`src/rtl/wash_program_sequencer.sv`:
```
// Program controller for the washing FSM: latches the program, times wash/rinse/spin,
// issues timeout pulses and watches the fill/drain valves for stuck-on faults.
module wash_program_sequencer #(
    parameter int QUICK_TICKS  = 8,
    parameter int NORMAL_TICKS = 16,
    parameter int HEAVY_TICKS  = 32,
    parameter int RINSE_TICKS  = 10,
    parameter int SPIN_TICKS   = 12,
    parameter int FILL_LIMIT   = 64,
    parameter int DRAIN_LIMIT  = 64,
    parameter int CNT_W        = 8
) (
    input  logic             clk,
    input  logic             reset,
    input  logic             go,
    input  logic [1:0]       prog,
    input  logic             abort,
    input  logic             motor_on,
    input  logic             fill_valve_on,
    input  logic             drain_valve_on,
    input  logic             drained,
    input  logic             done,
    output logic             start,
    output logic             cycle_timeout,
    output logic             spin_timeout,
    output logic             busy,
    output logic             fault,
    output logic             complete,
    output logic [2:0]       phase,
    output logic [CNT_W-1:0] remaining
);

    typedef enum logic [2:0] {
        IDLE  = 3'd0,
        ARM   = 3'd1,
        WASH  = 3'd2,
        RINSE = 3'd3,
        SPIN  = 3'd4,
        FAULT = 3'd5
    } phase_e;

    localparam logic [CNT_W-1:0] ONE        = CNT_W'(1);
    localparam logic [CNT_W-1:0] QUICK_LEN  = CNT_W'(QUICK_TICKS);
    localparam logic [CNT_W-1:0] NORMAL_LEN = CNT_W'(NORMAL_TICKS);
    localparam logic [CNT_W-1:0] HEAVY_LEN  = CNT_W'(HEAVY_TICKS);
    localparam logic [CNT_W-1:0] RINSE_LEN  = CNT_W'(RINSE_TICKS);
    localparam logic [CNT_W-1:0] SPIN_LEN   = CNT_W'(SPIN_TICKS);
    localparam logic [CNT_W-1:0] FILL_LIM   = CNT_W'(FILL_LIMIT);
    localparam logic [CNT_W-1:0] DRAIN_LIM  = CNT_W'(DRAIN_LIMIT);

    phase_e           state;
    logic [CNT_W-1:0] dur, tmr, fill_cnt, drain_cnt;
    logic             spin_flag;

    logic [CNT_W-1:0] fill_nxt, drain_nxt, tmr_inc;
    logic             wd_trip;

    // The drain valve is legitimately held through spin, so its watchdog stops once drained.
    assign fill_nxt  = fill_valve_on ? fill_cnt + ONE : '0;
    assign drain_nxt = (drain_valve_on && !spin_flag) ? drain_cnt + ONE : '0;
    assign wd_trip   = (fill_nxt == FILL_LIM) || (drain_nxt == DRAIN_LIM);
    assign tmr_inc   = tmr + ONE;
    assign phase     = state;

    always_ff @(posedge clk or posedge reset) begin
        if (reset) begin
            state         <= IDLE;
            dur           <= '0;
            tmr           <= '0;
            fill_cnt      <= '0;
            drain_cnt     <= '0;
            spin_flag     <= 1'b0;
            start         <= 1'b0;
            cycle_timeout <= 1'b0;
            spin_timeout  <= 1'b0;
            busy          <= 1'b0;
            fault         <= 1'b0;
            complete      <= 1'b0;
            remaining     <= '0;
        end else begin
            cycle_timeout <= 1'b0;
            spin_timeout  <= 1'b0;
            complete      <= 1'b0;
            fill_cnt      <= fill_nxt;
            drain_cnt     <= drain_nxt;
            if (abort) begin
                state     <= IDLE;
                tmr       <= '0;
                spin_flag <= 1'b0;
                fill_cnt  <= '0;
                drain_cnt <= '0;
                start     <= 1'b0;
                busy      <= 1'b0;
                fault     <= 1'b0;
                remaining <= '0;
            end else begin
                case (state)
                    IDLE: begin
                        fill_cnt  <= '0;
                        drain_cnt <= '0;
                        if (go && prog != 2'b11) begin
                            case (prog)
                                2'b00:   dur <= QUICK_LEN;
                                2'b01:   dur <= NORMAL_LEN;
                                default: dur <= HEAVY_LEN;
                            endcase
                            state <= ARM;
                            start <= 1'b1;
                            busy  <= 1'b1;
                        end
                    end
                    FAULT: begin
                        fill_cnt  <= '0;
                        drain_cnt <= '0;
                    end
                    default: begin
                        // A watchdog trip overrides any timer expiry or done in the same cycle.
                        if (wd_trip) begin
                            state     <= FAULT;
                            fault     <= 1'b1;
                            busy      <= 1'b0;
                            start     <= 1'b0;
                            tmr       <= '0;
                            spin_flag <= 1'b0;
                            fill_cnt  <= '0;
                            drain_cnt <= '0;
                            remaining <= '0;
                        end else begin
                            case (state)
                                ARM: begin
                                    if (fill_valve_on) begin
                                        start     <= 1'b0;
                                        tmr       <= '0;
                                        state     <= WASH;
                                        remaining <= dur;
                                    end
                                end
                                WASH: begin
                                    if (motor_on) begin
                                        if (tmr_inc == dur) begin
                                            cycle_timeout <= 1'b1;
                                            tmr           <= '0;
                                            state         <= RINSE;
                                            remaining     <= RINSE_LEN;
                                        end else begin
                                            tmr       <= tmr_inc;
                                            remaining <= dur - tmr_inc;
                                        end
                                    end
                                end
                                RINSE: begin
                                    if (motor_on) begin
                                        if (tmr_inc == RINSE_LEN) begin
                                            cycle_timeout <= 1'b1;
                                            tmr           <= '0;
                                            spin_flag     <= 1'b0;
                                            state         <= SPIN;
                                            remaining     <= '0;
                                        end else begin
                                            tmr       <= tmr_inc;
                                            remaining <= RINSE_LEN - tmr_inc;
                                        end
                                    end
                                end
                                SPIN: begin
                                    if (!spin_flag) begin
                                        if (drained) begin
                                            spin_flag <= 1'b1;
                                            tmr       <= '0;
                                            remaining <= SPIN_LEN;
                                        end
                                    end else if (tmr != SPIN_LEN) begin
                                        tmr          <= tmr_inc;
                                        remaining    <= SPIN_LEN - tmr_inc;
                                        spin_timeout <= (tmr_inc == SPIN_LEN);
                                    end else if (done) begin
                                        complete  <= 1'b1;
                                        state     <= IDLE;
                                        busy      <= 1'b0;
                                        spin_flag <= 1'b0;
                                        tmr       <= '0;
                                        remaining <= '0;
                                    end
                                end
                                default: ;
                            endcase
                        end
                    end
                endcase
            end
        end
    end

endmodule

```
`config.mk`:
```
export PLATFORM = ihp-sg13g2
export DESIGN_NAME = wash_program_sequencer
export DESIGN_NICKNAME = d
export VERILOG_FILES = /design/src/rtl/wash_program_sequencer.sv
export SDC_FILE = /design/constraint.sdc
export NUM_CORES = 1
export LEC_CHECK = 0
export BUFFER_PORTS_ARGS = -buffer_cell sg13g2_buf_4
export CORE_UTILIZATION = 50
export DETAILED_ROUTE_END_ITERATION = 8
export GPL_ROUTABILITY_DRIVEN = 0
export GPL_TIMING_DRIVEN = 1
export HOLD_SLACK_MARGIN = 0.02
export PLACE_DENSITY = 0.7
export SLEW_MARGIN = 20
export SYNTH_ARGS = -nofsm -noshare
export SYNTH_HDL_FRONTEND = slang
export SYNTH_SLANG_ARGS = --single-unit
export TNS_END_PERCENT = 20
```
`constraint.sdc`:
```
create_clock -name clk -period 1.7 [get_ports clk]
set_input_delay 0.085 -clock clk [delete_from_list [all_inputs] [get_ports clk]]
set_output_delay 0.085 -clock clk [all_outputs]
set_load 0.005 [all_outputs]
```
-- After elaboration in Yosys (flattened, before gate mapping)
Index checks and enable logic that the tools add are counted.
- flip-flop bits (word level): 50
- output and inout port bits: 17
- logic and storage cells: 168
- add/sub/neg operators: 6
- equal/unequal tests: 31
- multiplexer cells: 94
- bitwise operators: 1
- reductions and logical operators: 23
- operator list (kind ; number):
    2-to-1 mux 8 bit ; 31
    case mux 8 bit (4 select lines) ; 2
    != test 5 bit, second input constant ; 9
    2-to-1 mux 1 bit ; 43
    2-to-1 mux 3 bit ; 11
    adder 8 x 1 -> 8 bit, second input constant ; 3
    nonzero test 4 bit ; 6
    equality test 8 x 4 -> 1 bit, second input constant ; 2
    equality test 8 x 7 -> 1 bit, second input constant ; 2
    != test 4 bit, second input constant ; 4
    subtractor 4 x 8 -> 8 bit, first input constant ; 2
    case mux 3 bit (4 select lines) ; 1
    case mux 6 bit (2 select lines) ; 1
    AND reduction 11 bit ; 1
    equality test 8 bit ; 1
    != test 8 x 4 -> 1 bit, second input constant ; 1
    case mux 1 bit (2 select lines) ; 4
    AND reduction 4 bit ; 2
    subtractor 8 bit ; 1
    AND reduction 7 bit ; 1
    nonzero test 7 bit ; 1
    equality test 3 x 2 -> 1 bit, second input constant ; 2
    equality test 3 bit, second input constant ; 2
    != test 6 bit, second input constant ; 1
    19 further kinds ; 21

-- Logic depth before layout (Yosys ltp)
Gate-level depths: netlist of run 1.
- word-level depth: 8
- mapped depth: 10
- mapped depth without buffers: 7

-- Least setup slack after synthesis of run 1
No wires, ideal clock.
- kind: register to register
- start: register tmr[5]
- end: register tmr[2]
- setup time: 117 ps
- data arrival time: 1275 ps
- path slack: 308 ps
- cell stages (with the launch flop): 10
- path buffers: 2
- period minus slack after synthesis: 1392 ps
- cell sequence: dfrbpq_1 buf_16 nor4_2 nand4_1 nor3_2 o21ai_1 a21o_2 buf_8 o21ai_1 a21o_1
- word-level cells in the longest chain between the ends: 8
- ends and longest elaborated chain (what ; line ; RTL):
    start: declaration ; 52 ; logic [CNT_W-1:0] dur, tmr, fill_cnt, drain_cnt;
    start signal: assignment ; 146 ; tmr <= tmr_inc;
    start signal: assignment ; 160 ; tmr <= tmr_inc;
    start signal: assignment ; 173 ; tmr <= tmr_inc;
    adder 8 x 1 -> 8 bit ; 62 ; assign tmr_inc = tmr + ONE;
    equality test 8 x 4 -> 1 bit / equality test 8 bit (equally long branches) ; 153, 140 ;
    2-to-1 mux 8 bit (on tied branches) ; 153, 140 ;
    2-to-1 mux 8 bit (on tied branches) ; 152, 139 ;
    case mux 8 bit (4 select lines) ; 129 ; case (state)
    2-to-1 mux 8 bit ; 118 ; if (wd_trip) begin
    2-to-1 mux 8 bit ; 97 ; case (state)
    2-to-1 mux 8 bit ; 86 ; if (abort) begin
Several ways; a longest one is shown, not always the timed one. The select of a mux whose other input is x is not followed.
A chain may end at the register's enable or synchronous reset.

-- Worst setup path after layout of run 1
- start: register fill_cnt[0]
- end: register tmr[5]
- word-level cells in the longest chain between the ends: 7
- ends and longest elaborated chain (what ; line ; RTL):
    start: declaration ; 52 ;
    start signal: assignment ; 84 ; fill_cnt <= fill_nxt;
    adder 8 x 1 -> 8 bit * ; 59 ; assign fill_nxt = fill_valve_on ? fill_cnt + ONE : '0;
    2-to-1 mux 8 bit * ; 59 ;
    equality test 8 x 7 -> 1 bit * ; 61 ; assign wd_trip = (fill_nxt == FILL_LIM) || (drain_nxt == DRAIN_LIM);
    logical OR 1 bit * ; 61 ;
    branches (longest 3 deep; another with AND reduction 7 bit) ; - ;
Every way passes the cells marked *. The select of a mux whose other input is x is not followed.

==> results.tsv, run 1 <==
stage	metric	value	unit
critical_path	CP Capture Type	flip-flop	
sta	hold slack final	0.03307	ns
yosys	area leader, netlist	dfrbpq_1	
detailed_routing	initial drt markers	143	
floorplanning	Die X	138.5	µm
place	post-DP HPWL	8.358	mm
floorplanning	total die area	0.01917	mm²
floorplanning	core region area	0.01053	mm²
sta	Slew headroom	85.36	%
detailed_routing	WL Metal2	5.534	mm
sta	unrepaired setup endpoints after global routing	true	
detailed_routing	via/cell ratio	6.432	
clocking	sinks on the clock net	44	
yosys	Netlist Area Pre-Place	0.005352	mm²
final_layout	# diodes	0	
detailed_routing	DRT Pass-1 Iters	4	
global_routing	grt ovf	0	
floorplanning	Die H	138.5	µm
power	VDD IR max	4.574	mV
final_layout	Area growth, synth to finish	12.64	%
place	Port Buf Inserts	27	
yosys	Mapped Nets	383	
floorplanning	starting density of the core	50.82	%
critical_path	Worst Path Required	1.80	ns
hold_path	Hold/Removal Path Class	input pin to flip-flop	
critical_path	Worst Path Max Fanout	6	
power	Power Dens Cells	483.0	mW/mm²
run	max cap viols	0	
clocking	CTS Root Cell	buf_4	
detailed_routing	Metal3 WL	4.637	mm
global_routing	first-pass GRT wire length	17.65	mm
detailed_routing	via count	2817	
sta	FMAX	613.9	MHz
critical_path	FF-to-FF Start	fill_cnt[0]	
sta	final setup margin	0.07099	ns
yosys	ys flop type	dfrbpq_1	
floorplanning	Tap Cells	0	
critical_path	setup slack, reg-to-reg	0.07	ns
yosys	Yosys warning total	1	
final_layout	fill count	605	
critical_path	Arr. time, crit path	1.73	ns
place	pre-CTS setup slack	0.08842	ns
yosys	Seq/Total Area, Yosys	40.27	%
clocking	Longest Clk Path Bufs	2	
yosys	Synth Register Bits	44	
sta	clock skew	0.008606	ns
clocking	htree depth	3	
sta	max-fanout violation count	0	
critical_path	worst r2r dst	tmr[5]	
global_routing	initial antenna violation count	0	
hold_path	Min-Delay Endpoint	dur[4]	
hold_path	Hold Crit Depth	3	
power	static leakage	306.4	nW
detailed_routing	DR WL Metal4	465	µm
hold_path	Hold Path Origin	prog[0]	
final_layout	ratio of cells with drive above 1 in the final layout	11.19	%
clocking	clock-pin slew on the worst setup and hold paths	0.05	ns
critical_path	Setup crit start kind	flip-flop	
floorplanning	IO Pins	28	
clocking	CTS buffer count	9	
yosys	Mean Syn Cell Area	14.39	µm²
run_status	outcome	completed	
final_layout	area taken by multi-input logic gates	0.002836	mm²
yosys	unique cell type count in the Yosys netlist	35	
detailed_routing	drt wl/cell	24.30	µm
global_routing	largest net degree at the start of global routing	9	
sta	endpoints failing hold	0	
detailed_routing	WL final	10.65	mm
final_layout	register area	0.002156	mm²
sta	minimum clock period	1.629	ns
critical_path	R2R cell count	7	
final_layout	nets	447	
yosys	Synth top area share	40.27	%
global_routing	overall routing resource usage	7.866	%
yosys	ranking of synthesized cells by area	dfrbpq_1 (40%), o21ai_1 (6.9%), nor2_1 (6.2%), nand3_1 (4.6%), nand2_1 (4.2%)	
sta	Period Utilization, post-route	95.82	%
yosys	gate count of the mapped netlist	372	
sta	Worst Tran Pin Value	0.3672	ns
sta	final setup vio count	0	
global_routing	number of global-route vias before repair	2900	
clocking	CTS tree	done	
detailed_routing	post-route ant nets	0	
floorplanning	row cnt	27	
sta	Slew Viols, Final	0	
final_layout	Util after Layout	57.24	%
detailed_routing	DRC violations left	0	
clocking	worst skew pair latency	0.23	ns
critical_path	Setup Crit Path Kind	flip-flop to flip-flop	
-- through the flow --
step / cells / instance area (µm²) / total power, mW / TNS [ns]
after floorplan: 372 / 5352 / 2.207 / 0
after global placement: 421 / 5822 / 2.473 / 0
after detailed placement: 421 / 5822 / 2.484 / 0
after CTS: 435 / 5991 / 2.922 / 0
after global routing: 438 / 6029 / 3.082 / -0.9100
final: 438 / 6029 / 2.912 / 0
-- how the worst max path moves through the flow --
stage	startpoint	to	depth (start not counted)
final	fill_cnt[0]	tmr[5]	7
after global routing	fill_cnt[0]	fill_cnt[5]	8
after CTS	fill_cnt[0]	tmr[2]	8
after detailed placement	fill_cnt[0]	drain_cnt[1]	8
after global placement	fill_cnt[0]	tmr[2]	8
after floorplan	tmr[5]	tmr[2]	9
-- report_power, final --
group,internal [mW],switching (mW)
Sequential,1.56,0.0796
Combinational,0.377,0.449
Clock,0.202,0.242
-- timing repair --
item | CTS | global route
resized for setup | 0 | 2
setup endpoints to repair | 0 | 27
hold buffers | 1 | 1
hold endpoints to repair | 1 | 1
setup buffers | 0 | 2
-- layer usage --
layer / part of all wire, % / GRT usage [%] / vias up
Metal4: 4.4 / 0.2431 / 4
Metal2: 52 / 19.86 / 1257
Metal5: 0.075 / 0 / -
Metal1: - / - / 1467
Metal3: 44 / 12.32 / 89
-- worst max-delay path: stages (launching register included) --
cell      delay [ns]
dfrbpq_1        0.22
and4_1          0.14
and3_1          0.14
a22oi_1         0.20
nand2b_1        0.28
a221oi_1        0.28
a21oi_1         0.14
o21ai_1         0.11
-- synthesized netlist by cell type, types with 9 or more instances --
library cell	n
nand2b_1	13
a21oi_1	22
a221oi_1	9
xor2_1	9
xnor2_1	11
buf_1	13
nor2_1	46
nand2_1	31
inv_1	17
o21ai_1	41
dfrbpq_1	44
a22oi_1	11
nand3_1	27
-- cells in the final DEF, fill, tap and decap left out, drive strengths merged, types with 10 or more instances in the layout --
cell type,n
a21oi,23
a22oi,11
buf,83
dfrbpq,44
inv,22
nand2,31
nand2b,13
nand3,27
nor2,47
nor2b,10
o21ai,41
xnor2,11
-- area by class of cell --
type	instances	area share (%)
multi-input cells	287	47.04
clock inverters	4	0.3611
repair buffers	76	13.03
flip-flops and latches	44	35.75
inverters	18	1.655
clock buffers	9	2.167
-- cell families (layout without fill, tap and decap cells) --
| kind of cell | count (synthesis) | after routing | share of synthesized area, % |
|---|---|---|---|
| mux | 6 | 6 | 2.034 |
| simple gates | 168 | 168 | 27.66 |
| flops | 44 | 44 | 40.27 |
| compound gates | 93 | 93 | 17.79 |
| buf+inv | 41 | 107 | 6.814 |
| xor+xnor | 20 | 20 | 5.424 |
-- flip-flops by register name, indices dropped and copies added (netlist names) --
signal / cells
busy: 1
complete: 1
cycle_timeout: 1
drain_cnt: 8
dur: 3
fault: 1
fill_cnt: 8
phase: 3
remaining: 8
spin_flag: 1
spin_timeout: 1
start: 1
tmr: 7
No activity file was read; power rests on OpenSTA's default activity.
==> inputs of run 2 (changes only) <==
==> constraint.sdc (replaced) <==
create_clock -name clk -period 1.75 [get_ports clk]
set_input_delay 0.0875 -clock clk [delete_from_list [all_inputs] [get_ports clk]]
set_output_delay 0.0875 -clock clk [all_outputs]
set_load 0.005 [all_outputs]
==> run 2 against run 1 <==
Critical path depth grew 2. Sequential power shrank 2%. Global-route usage shrank 0.23 points. Worst hold slack gained 0.0095 ns. Critical endpoint unchanged. Final area shrank 0.72%. Largest power group unchanged. Die area is the same. Register-to-register slack gained 0.09 ns. Clock-buffer cell count is the same. Largest cell class unchanged. Via count grew 1.1%. First-iteration DRC count grew 13%. Combinational power shrank 2.5%. Maximum frequency grew 2.8%.
==> results.tsv, run 2 (same netlist as run 1, synthesis figures left out) <==
stage	metric	value	unit	change
run_status	outcome	completed		
place	post-DP HPWL	8.323	mm	-0.42%
global_routing	largest net degree at the start of global routing	9		unchanged
global_routing	number of global-route vias before repair	2792		-3.7%
sta	clock skew	0.01006	ns	+0.001453 ns
sta	Slew headroom	86.05	%	+0.70 points
clocking	clock-pin slew on the worst setup and hold paths	0.05	ns	about the same
detailed_routing	via count	2848		+1.1%
floorplanning	Die H	138.5	µm	unchanged
final_layout	nets	442		-1.1%
clocking	sinks on the clock net	44		unchanged
floorplanning	starting density of the core	50.82	%	unchanged
global_routing	grt ovf	0		unchanged
hold_path	Min-Delay Endpoint	spin_flag		
detailed_routing	WL final	10.60	mm	-0.39%
sta	setup TNS	0	ns	unchanged
floorplanning	Die X	138.5	µm	unchanged
detailed_routing	initial drt markers	162		+13%
clocking	Longest Clk Path Bufs	2		unchanged
sta	Period Utilization, post-route	90.54	%	-5.3 points
final_layout	biggest regs	drain_cnt x8, fill_cnt x8, remaining x8		
final_layout	commonest non-fill, non-tap cell in the layout	nor2_1		
detailed_routing	DRC violations left	0		unchanged
global_routing	first-pass GRT wire length	16.88	mm	-4.4%
sta	unrepaired setup endpoints after global routing	false		
detailed_routing	drt wl/cell	24.49	µm	+0.76%
sta	FMAX	631.1	MHz	+2.8%
place	Port Buf Inserts	27		unchanged
clocking	CTS buffer count	9		unchanged
critical_path	Setup crit start kind	flip-flop		
floorplanning	core region area	0.01053	mm²	unchanged
sta	minimum clock period	1.585	ns	-0.04447 ns
sta	Slew Viols, Final	0		unchanged
power	Power Dens Cells	473.5	mW/mm²	-2.0%
detailed_routing	via/cell ratio	6.577		+2.3%
floorplanning	row cnt	27		unchanged
critical_path	R2R cell count	9		+2
floorplanning	Tap Cells	0		unchanged
critical_path	setup slack, reg-to-reg	0.17	ns	+0.09 ns
clocking	CTS tree	done		
place	pre-CTS setup slack	0.03857	ns	-0.04985 ns
final_layout	ratio of cells with drive above 1 in the final layout	11.78	%	+0.59 points
detailed_routing	post-route ant nets	0		unchanged
sta	final setup margin	0.1655	ns	+0.09447 ns
critical_path	Worst Path Max Fanout	8		+2
run	max cap viols	0		unchanged
final_layout	# diodes	0		unchanged
floorplanning	IO Pins	28		unchanged
clocking	CTS Root Cell	buf_4		
critical_path	CP max stage delay	0.22	ns	-0.06 ns
hold_path	Hold Path Origin	drained		
power	static leakage	306.7	nW	about the same
critical_path	Worst Path Required	1.85	ns	+0.05 ns
critical_path	CP Capture Type	flip-flop		
power	VDD IR max	6.205	mV	+36%
critical_path	Setup Crit Path Kind	flip-flop to flip-flop		
global_routing	initial antenna violation count	0		unchanged
sta	Worst Tran Pin Value	0.3497	ns	-0.01743 ns
sta	final setup vio count	0		unchanged
hold_path	Hold Crit Depth	3		unchanged
critical_path	worst r2r dst	tmr[5]		
detailed_routing	DRT Pass-1 Iters	4		unchanged
critical_path	critical-path cell list	and4_1 > and3_1 > a22oi_1 > buf_1 > nand2b_2 > a221oi_1 > buf_2 > a21oi_1 > o21ai_1		
global_routing	overall routing resource usage	7.635	%	-0.23 points
critical_path	CP max stage cell	dfrbpq_1		
critical_path	FF-to-FF Start	fill_cnt[0]		
sta	hold slack final	0.04258	ns	+0.009503 ns
final_layout	Util after Layout	56.83	%	-0.41 points
critical_path	Buf/Inv on CP	2		+2
hold_path	Hold/Removal Path Class	input pin to flip-flop		
final_layout	Area growth, synth to finish	11.83	%	
sta	max-fanout violation count	0		unchanged
clocking	htree depth	3		unchanged
final_layout	most frequent cells in the layout	nor2_1 (46), dfrbpq_1 (44), o21ai_1 (41), buf_1 (38), buf_4 (36)		
critical_path	CP top delay family	compound AO/OA/AOI/OAI gates		
critical_path	Arr. time, crit path	1.69	ns	-0.04 ns
floorplanning	total die area	0.01917	mm²	unchanged
sta	endpoints failing hold	0		unchanged
clocking	worst skew pair latency	0.23	ns	about the same
[run 2: cell types whose count changed in the layout (fill, tap and decap cells not counted)]
cell and change:
buf_2 +2, buf_1 -6, buf_8 -1, nand2b_1 -1
nand2b_2 +1
[run 2: timing repair]
action	in CTS	in global routing
hold buffers	1	1
setup buffers	0	1
hold endpoints to repair	1	1
gates resized for setup	0	2
setup endpoints to repair	0	5
[run 2: layout make-up]
class                   count  area [µm²]
clock buffers               9       130.6
clock inverters             4       21.77
fillers                   620        4547
inverters                  18       99.79
multi-input cells         287        2841
flip-flops and latches     44        2156
repair buffers             71       736.6
[run 2: worst max-delay path by stage]
stage                     slack [ns]         from      endpoint  cells after the start
after detailed placement        0.04  fill_cnt[0]        tmr[4]                      8
final                           0.17  fill_cnt[0]        tmr[5]                      9
after CTS                       0.01  fill_cnt[0]        tmr[5]                      8
after global placement        -0.007  fill_cnt[0]        tmr[5]                      8
after floorplan                 0.36       tmr[5]        tmr[2]                      9
after global routing            0.02  fill_cnt[0]  drain_cnt[2]                      8
[run 2: stage by stage]
step / total power [mW] / cells / area (µm²)
floorplan: 2.144 / 372 / 5352
global placement: 2.406 / 417 / 5782
detailed placement: 2.410 / 417 / 5782
CTS: 2.839 / 431 / 5951
global route: 2.974 / 433 / 5986
finish: 2.834 / 433 / 5986
[run 2: metal layers]
| metal | vias up | track usage [%] | wire, µm |
|---|---|---|---|
| Metal5 | - | 0 | 0 |
| Metal4 | 0 | 0 | 470 |
| Metal3 | 85 | 11.87 | 4734 |
| Metal2 | 1313 | 19.64 | 5399 |
| Metal1 | 1450 | - | - |
[run 2: worst register-to-register path: cells and delay by family (launching register included)]
family	cells	stage delay [ns]
buffers and inverters	2	0.34
DFF	1	0.22
AOI/OAI and AO/OA	4	0.46
and+or+nand+nor	3	0.44
[run 2: report_power, final]
group	total, mW	switching, mW	internal (mW)
sequential	1.60	0.0827	1.52
combinational	0.805	0.439	0.366
clock	0.428	0.232	0.196
==> inputs of run 3 (changes only) <==
--- a/config.mk
+++ b/config.mk
@@ -5,13 +5,14 @@
 export SDC_FILE = /design/constraint.sdc
 export NUM_CORES = 1
 export LEC_CHECK = 0
-export BUFFER_PORTS_ARGS = -buffer_cell sg13g2_buf_4
 export CORE_UTILIZATION = 50
 export DETAILED_ROUTE_END_ITERATION = 8
+export DONT_BUFFER_PORTS = 1
 export GPL_ROUTABILITY_DRIVEN = 0
 export GPL_TIMING_DRIVEN = 1
 export HOLD_SLACK_MARGIN = 0.02
-export PLACE_DENSITY = 0.7
+export PLACE_DENSITY = 0.67
+export REMOVE_ABC_BUFFERS = 1
 export SLEW_MARGIN = 20
 export SYNTH_ARGS = -nofsm -noshare
 export SYNTH_HDL_FRONTEND = slang
==> run 3 against run 2 <==
Register-to-register slack lost 0.06 ns. Wire length shrank 1.4%. Global-route usage is the same. Critical path type unchanged. Highest routed layer is now Metal5. Combinational power shrank 12%. Largest cell class unchanged. Via count shrank 5.0%. Clock skew is essentially flat. Maximum frequency shrank 3.5%.
==> results.tsv, run 3 (same netlist as run 1, synthesis figures left out) <==
stage	metric	value	unit	change
run_status	outcome	completed		
floorplanning	starting density of the core	50.82	%	unchanged
detailed_routing	WL final	10.46	mm	-1.4%
global_routing	overall routing resource usage	7.635	%	unchanged
sta	setup TNS	0	ns	unchanged
hold_path	Hold Crit Depth	2		-1
floorplanning	Die H	138.5	µm	unchanged
floorplanning	IO Pins	28		unchanged
power	Comb pwr share	25.8	%	-2.6 points
floorplanning	Tap Cells	0		unchanged
final_layout	# diodes	0		unchanged
global_routing	initial antenna violation count	0		unchanged
power	Int Pwr	2.008	mW	-3.5%
detailed_routing	post-route ant nets	0		unchanged
sta	Slew Viols, Final	0		unchanged
sta	unrepaired setup endpoints after global routing	true		
critical_path	Setup Crit Path Kind	flip-flop to flip-flop		
final_layout	nets	424		-4.1%
place	pre-CTS setup slack	0.05937	ns	+0.02079 ns
clocking	clock-pin slew on the worst setup and hold paths	0.05	ns	about the same
hold_path	Min-Delay Endpoint	phase[2]		
sta	minimum clock period	1.641	ns	+0.05675 ns
critical_path	Setup crit start kind	flip-flop		
sta	Period Utilization, post-route	93.79	%	+3.2 points
final_layout	most frequent cells in the layout	nor2_1 (46), dfrbpq_1 (44), buf_1 (43), o21ai_1 (41), nand2_1 (31)		
critical_path	Worst Path Max Fanout	8		unchanged
global_routing	GR Util Metal2	18.28	%	-1.4 points
clocking	Longest Clk Path Bufs	2		unchanged
global_routing	Metal4 usage	0	%	unchanged
global_routing	first-pass GRT wire length	16.91	mm	+0.21%
place	post-DP HPWL	8.041	mm	-3.4%
final_layout	fill count	630		+1.6%
final_layout	ratio of cells with drive above 1 in the final layout	5.060	%	-6.7 points
clocking	CTS buffer count	9		unchanged
global_routing	grt Metal3 use	12.89	%	+1.0 points
final_layout	Area growth, synth to finish	6.373	%	
detailed_routing	via count	2707		-5.0%
critical_path	Arr. time, crit path	1.75	ns	+0.06 ns
detailed_routing	drt wl/cell	25.20	µm	+2.9%
power	static leakage	318.4	nW	+3.8%
sta	final setup margin	0.1087	ns	-0.05675 ns
critical_path	setup slack, reg-to-reg	0.11	ns	-0.06 ns
power	Power Dens Cells	480.8	mW/mm²	+1.6%
global_routing	largest net degree at the start of global routing	11		+2
critical_path	CP Capture Type	flip-flop		
clocking	CTS tree	done		
power	Sw Share	26.66	%	+0.069 points
global_routing	grt ovf	0		unchanged
sta	Worst Tran Pin Value	0.3476	ns	-0.002112 ns
detailed_routing	via/cell ratio	6.523		-0.83%
run	max cap viols	0		unchanged
detailed_routing	initial drt markers	169		+4.3%
clocking	worst skew pair latency	0.23	ns	about the same
sta	endpoints failing hold	0		unchanged
power	Clock Power Share	15.6	%	+0.5 points
clocking	htree depth	3		unchanged
sta	max-fanout violation count	0		unchanged
sta	FMAX	609.3	MHz	-3.5%
final_layout	biggest regs	drain_cnt x8, fill_cnt x8, remaining x8		
floorplanning	core region area	0.01053	mm²	unchanged
final_layout	Util after Layout	54.06	%	-2.8 points
floorplanning	Die X	138.5	µm	unchanged
critical_path	FF-to-FF Start	tmr[5]		
floorplanning	total die area	0.01917	mm²	unchanged
place	Port Buf Inserts	0		-100%
final_layout	commonest non-fill, non-tap cell in the layout	nor2_1		
power	VDD IR max	5.385	mV	-13%
detailed_routing	DRC violations left	0		unchanged
sta	clock skew	0.009776	ns	-0.0002841 ns
clocking	sinks on the clock net	44		unchanged
global_routing	number of global-route vias before repair	2746		-1.6%
hold_path	Hold/Removal Path Class	input pin to flip-flop		
detailed_routing	DRT Pass-1 Iters	5		+1
clocking	CTS Root Cell	buf_4		
floorplanning	row cnt	27		unchanged
sta	final setup vio count	0		unchanged
hold_path	Hold Path Origin	abort		
critical_path	R2R cell count	9		unchanged
sta	Slew headroom	86.14	%	about the same
critical_path	worst r2r dst	tmr[3]		
power	P_sw	0.7299	mW	-3.2%
critical_path	Worst Path Required	1.86	ns	about the same
power	register share of total power	58.6	%	+2.1 points
global_routing	Most Crowded Layer GR	Metal2		
## run 3: per-layer routing
| metal | wire (µm) | part of all wire (%) |
|---|---|---|
| Metal2 | 5067 | 48 |
| Metal3 | 5014 | 48 |
| Metal4 | 373 | 3.6 |
| Metal5 | 2 | 0.019 |
## run 3: what timing repair did
action / in CTS / in global routing
gates resized for setup: 0 / 1
endpoints found under the setup margin: 0 / 21
hold endpoints to repair: 8 / 0
setup buffers: 0 / 4
hold buffers: 7 / 0
## run 3: worst max path at each step
stage / from / to / cells past startpoint
final: tmr[5] / tmr[3] / 9
after global routing: tmr[6] / tmr[6] / 9
after CTS: tmr[6] / tmr[3] / 8
after detailed placement: tmr[6] / tmr[6] / 8
after global placement: tmr[6] / tmr[6] / 8
after floorplan: fill_cnt[0] / phase[2] / 7
## run 3: through the flow
| stage | area, µm² | cells | power, mW | hold slack (ns) |
|---|---|---|---|---|
| after floorplan | 5088 | 349 | 2.104 | 0.1434 |
| after global placement | 5392 | 391 | 2.304 | 0.1508 |
| after detailed placement | 5392 | 391 | 2.313 | 0.1596 |
| after CTS | 5659 | 411 | 2.747 | 0.03168 |
| after global routing | 5694 | 415 | 2.884 | 0.02144 |
| final | 5694 | 415 | 2.738 | 0.03504 |
## run 3: final cells by class
class                      count  area, µm²  share of cell area [%]
multi-input combinational    287       2832                   49.75
sequential                    44       2156                   37.86
timing repair buffer          53      453.6                   7.967
clock buffer                   9      130.6                   2.294
inverter                      18      99.79                   1.753
clock inverter                 4      21.77                  0.3824
## run 3: critical path, stage by stage, from the launching register on
cell and delay (ns):
dfrbpq_1 0.21, nor4_2 0.25, nand4_1 0.14, buf_2 0.13
nor3_2 0.12, o21ai_1 0.12, a21o_2 0.22, buf_1 0.14
o21ai_1 0.06, a21o_1 0.12
## run 3: power by group through the flow
stage / clock, mW / sequential, mW / combinational (mW)
finish: 0.427 / 1.60 / 0.708
global route: 0.482 / 1.62 / 0.781
CTS: 0.439 / 1.61 / 0.699
detailed placement: 0 / 1.63 / 0.684
global placement: 0 / 1.63 / 0.679
floorplan: 0 / 1.62 / 0.481
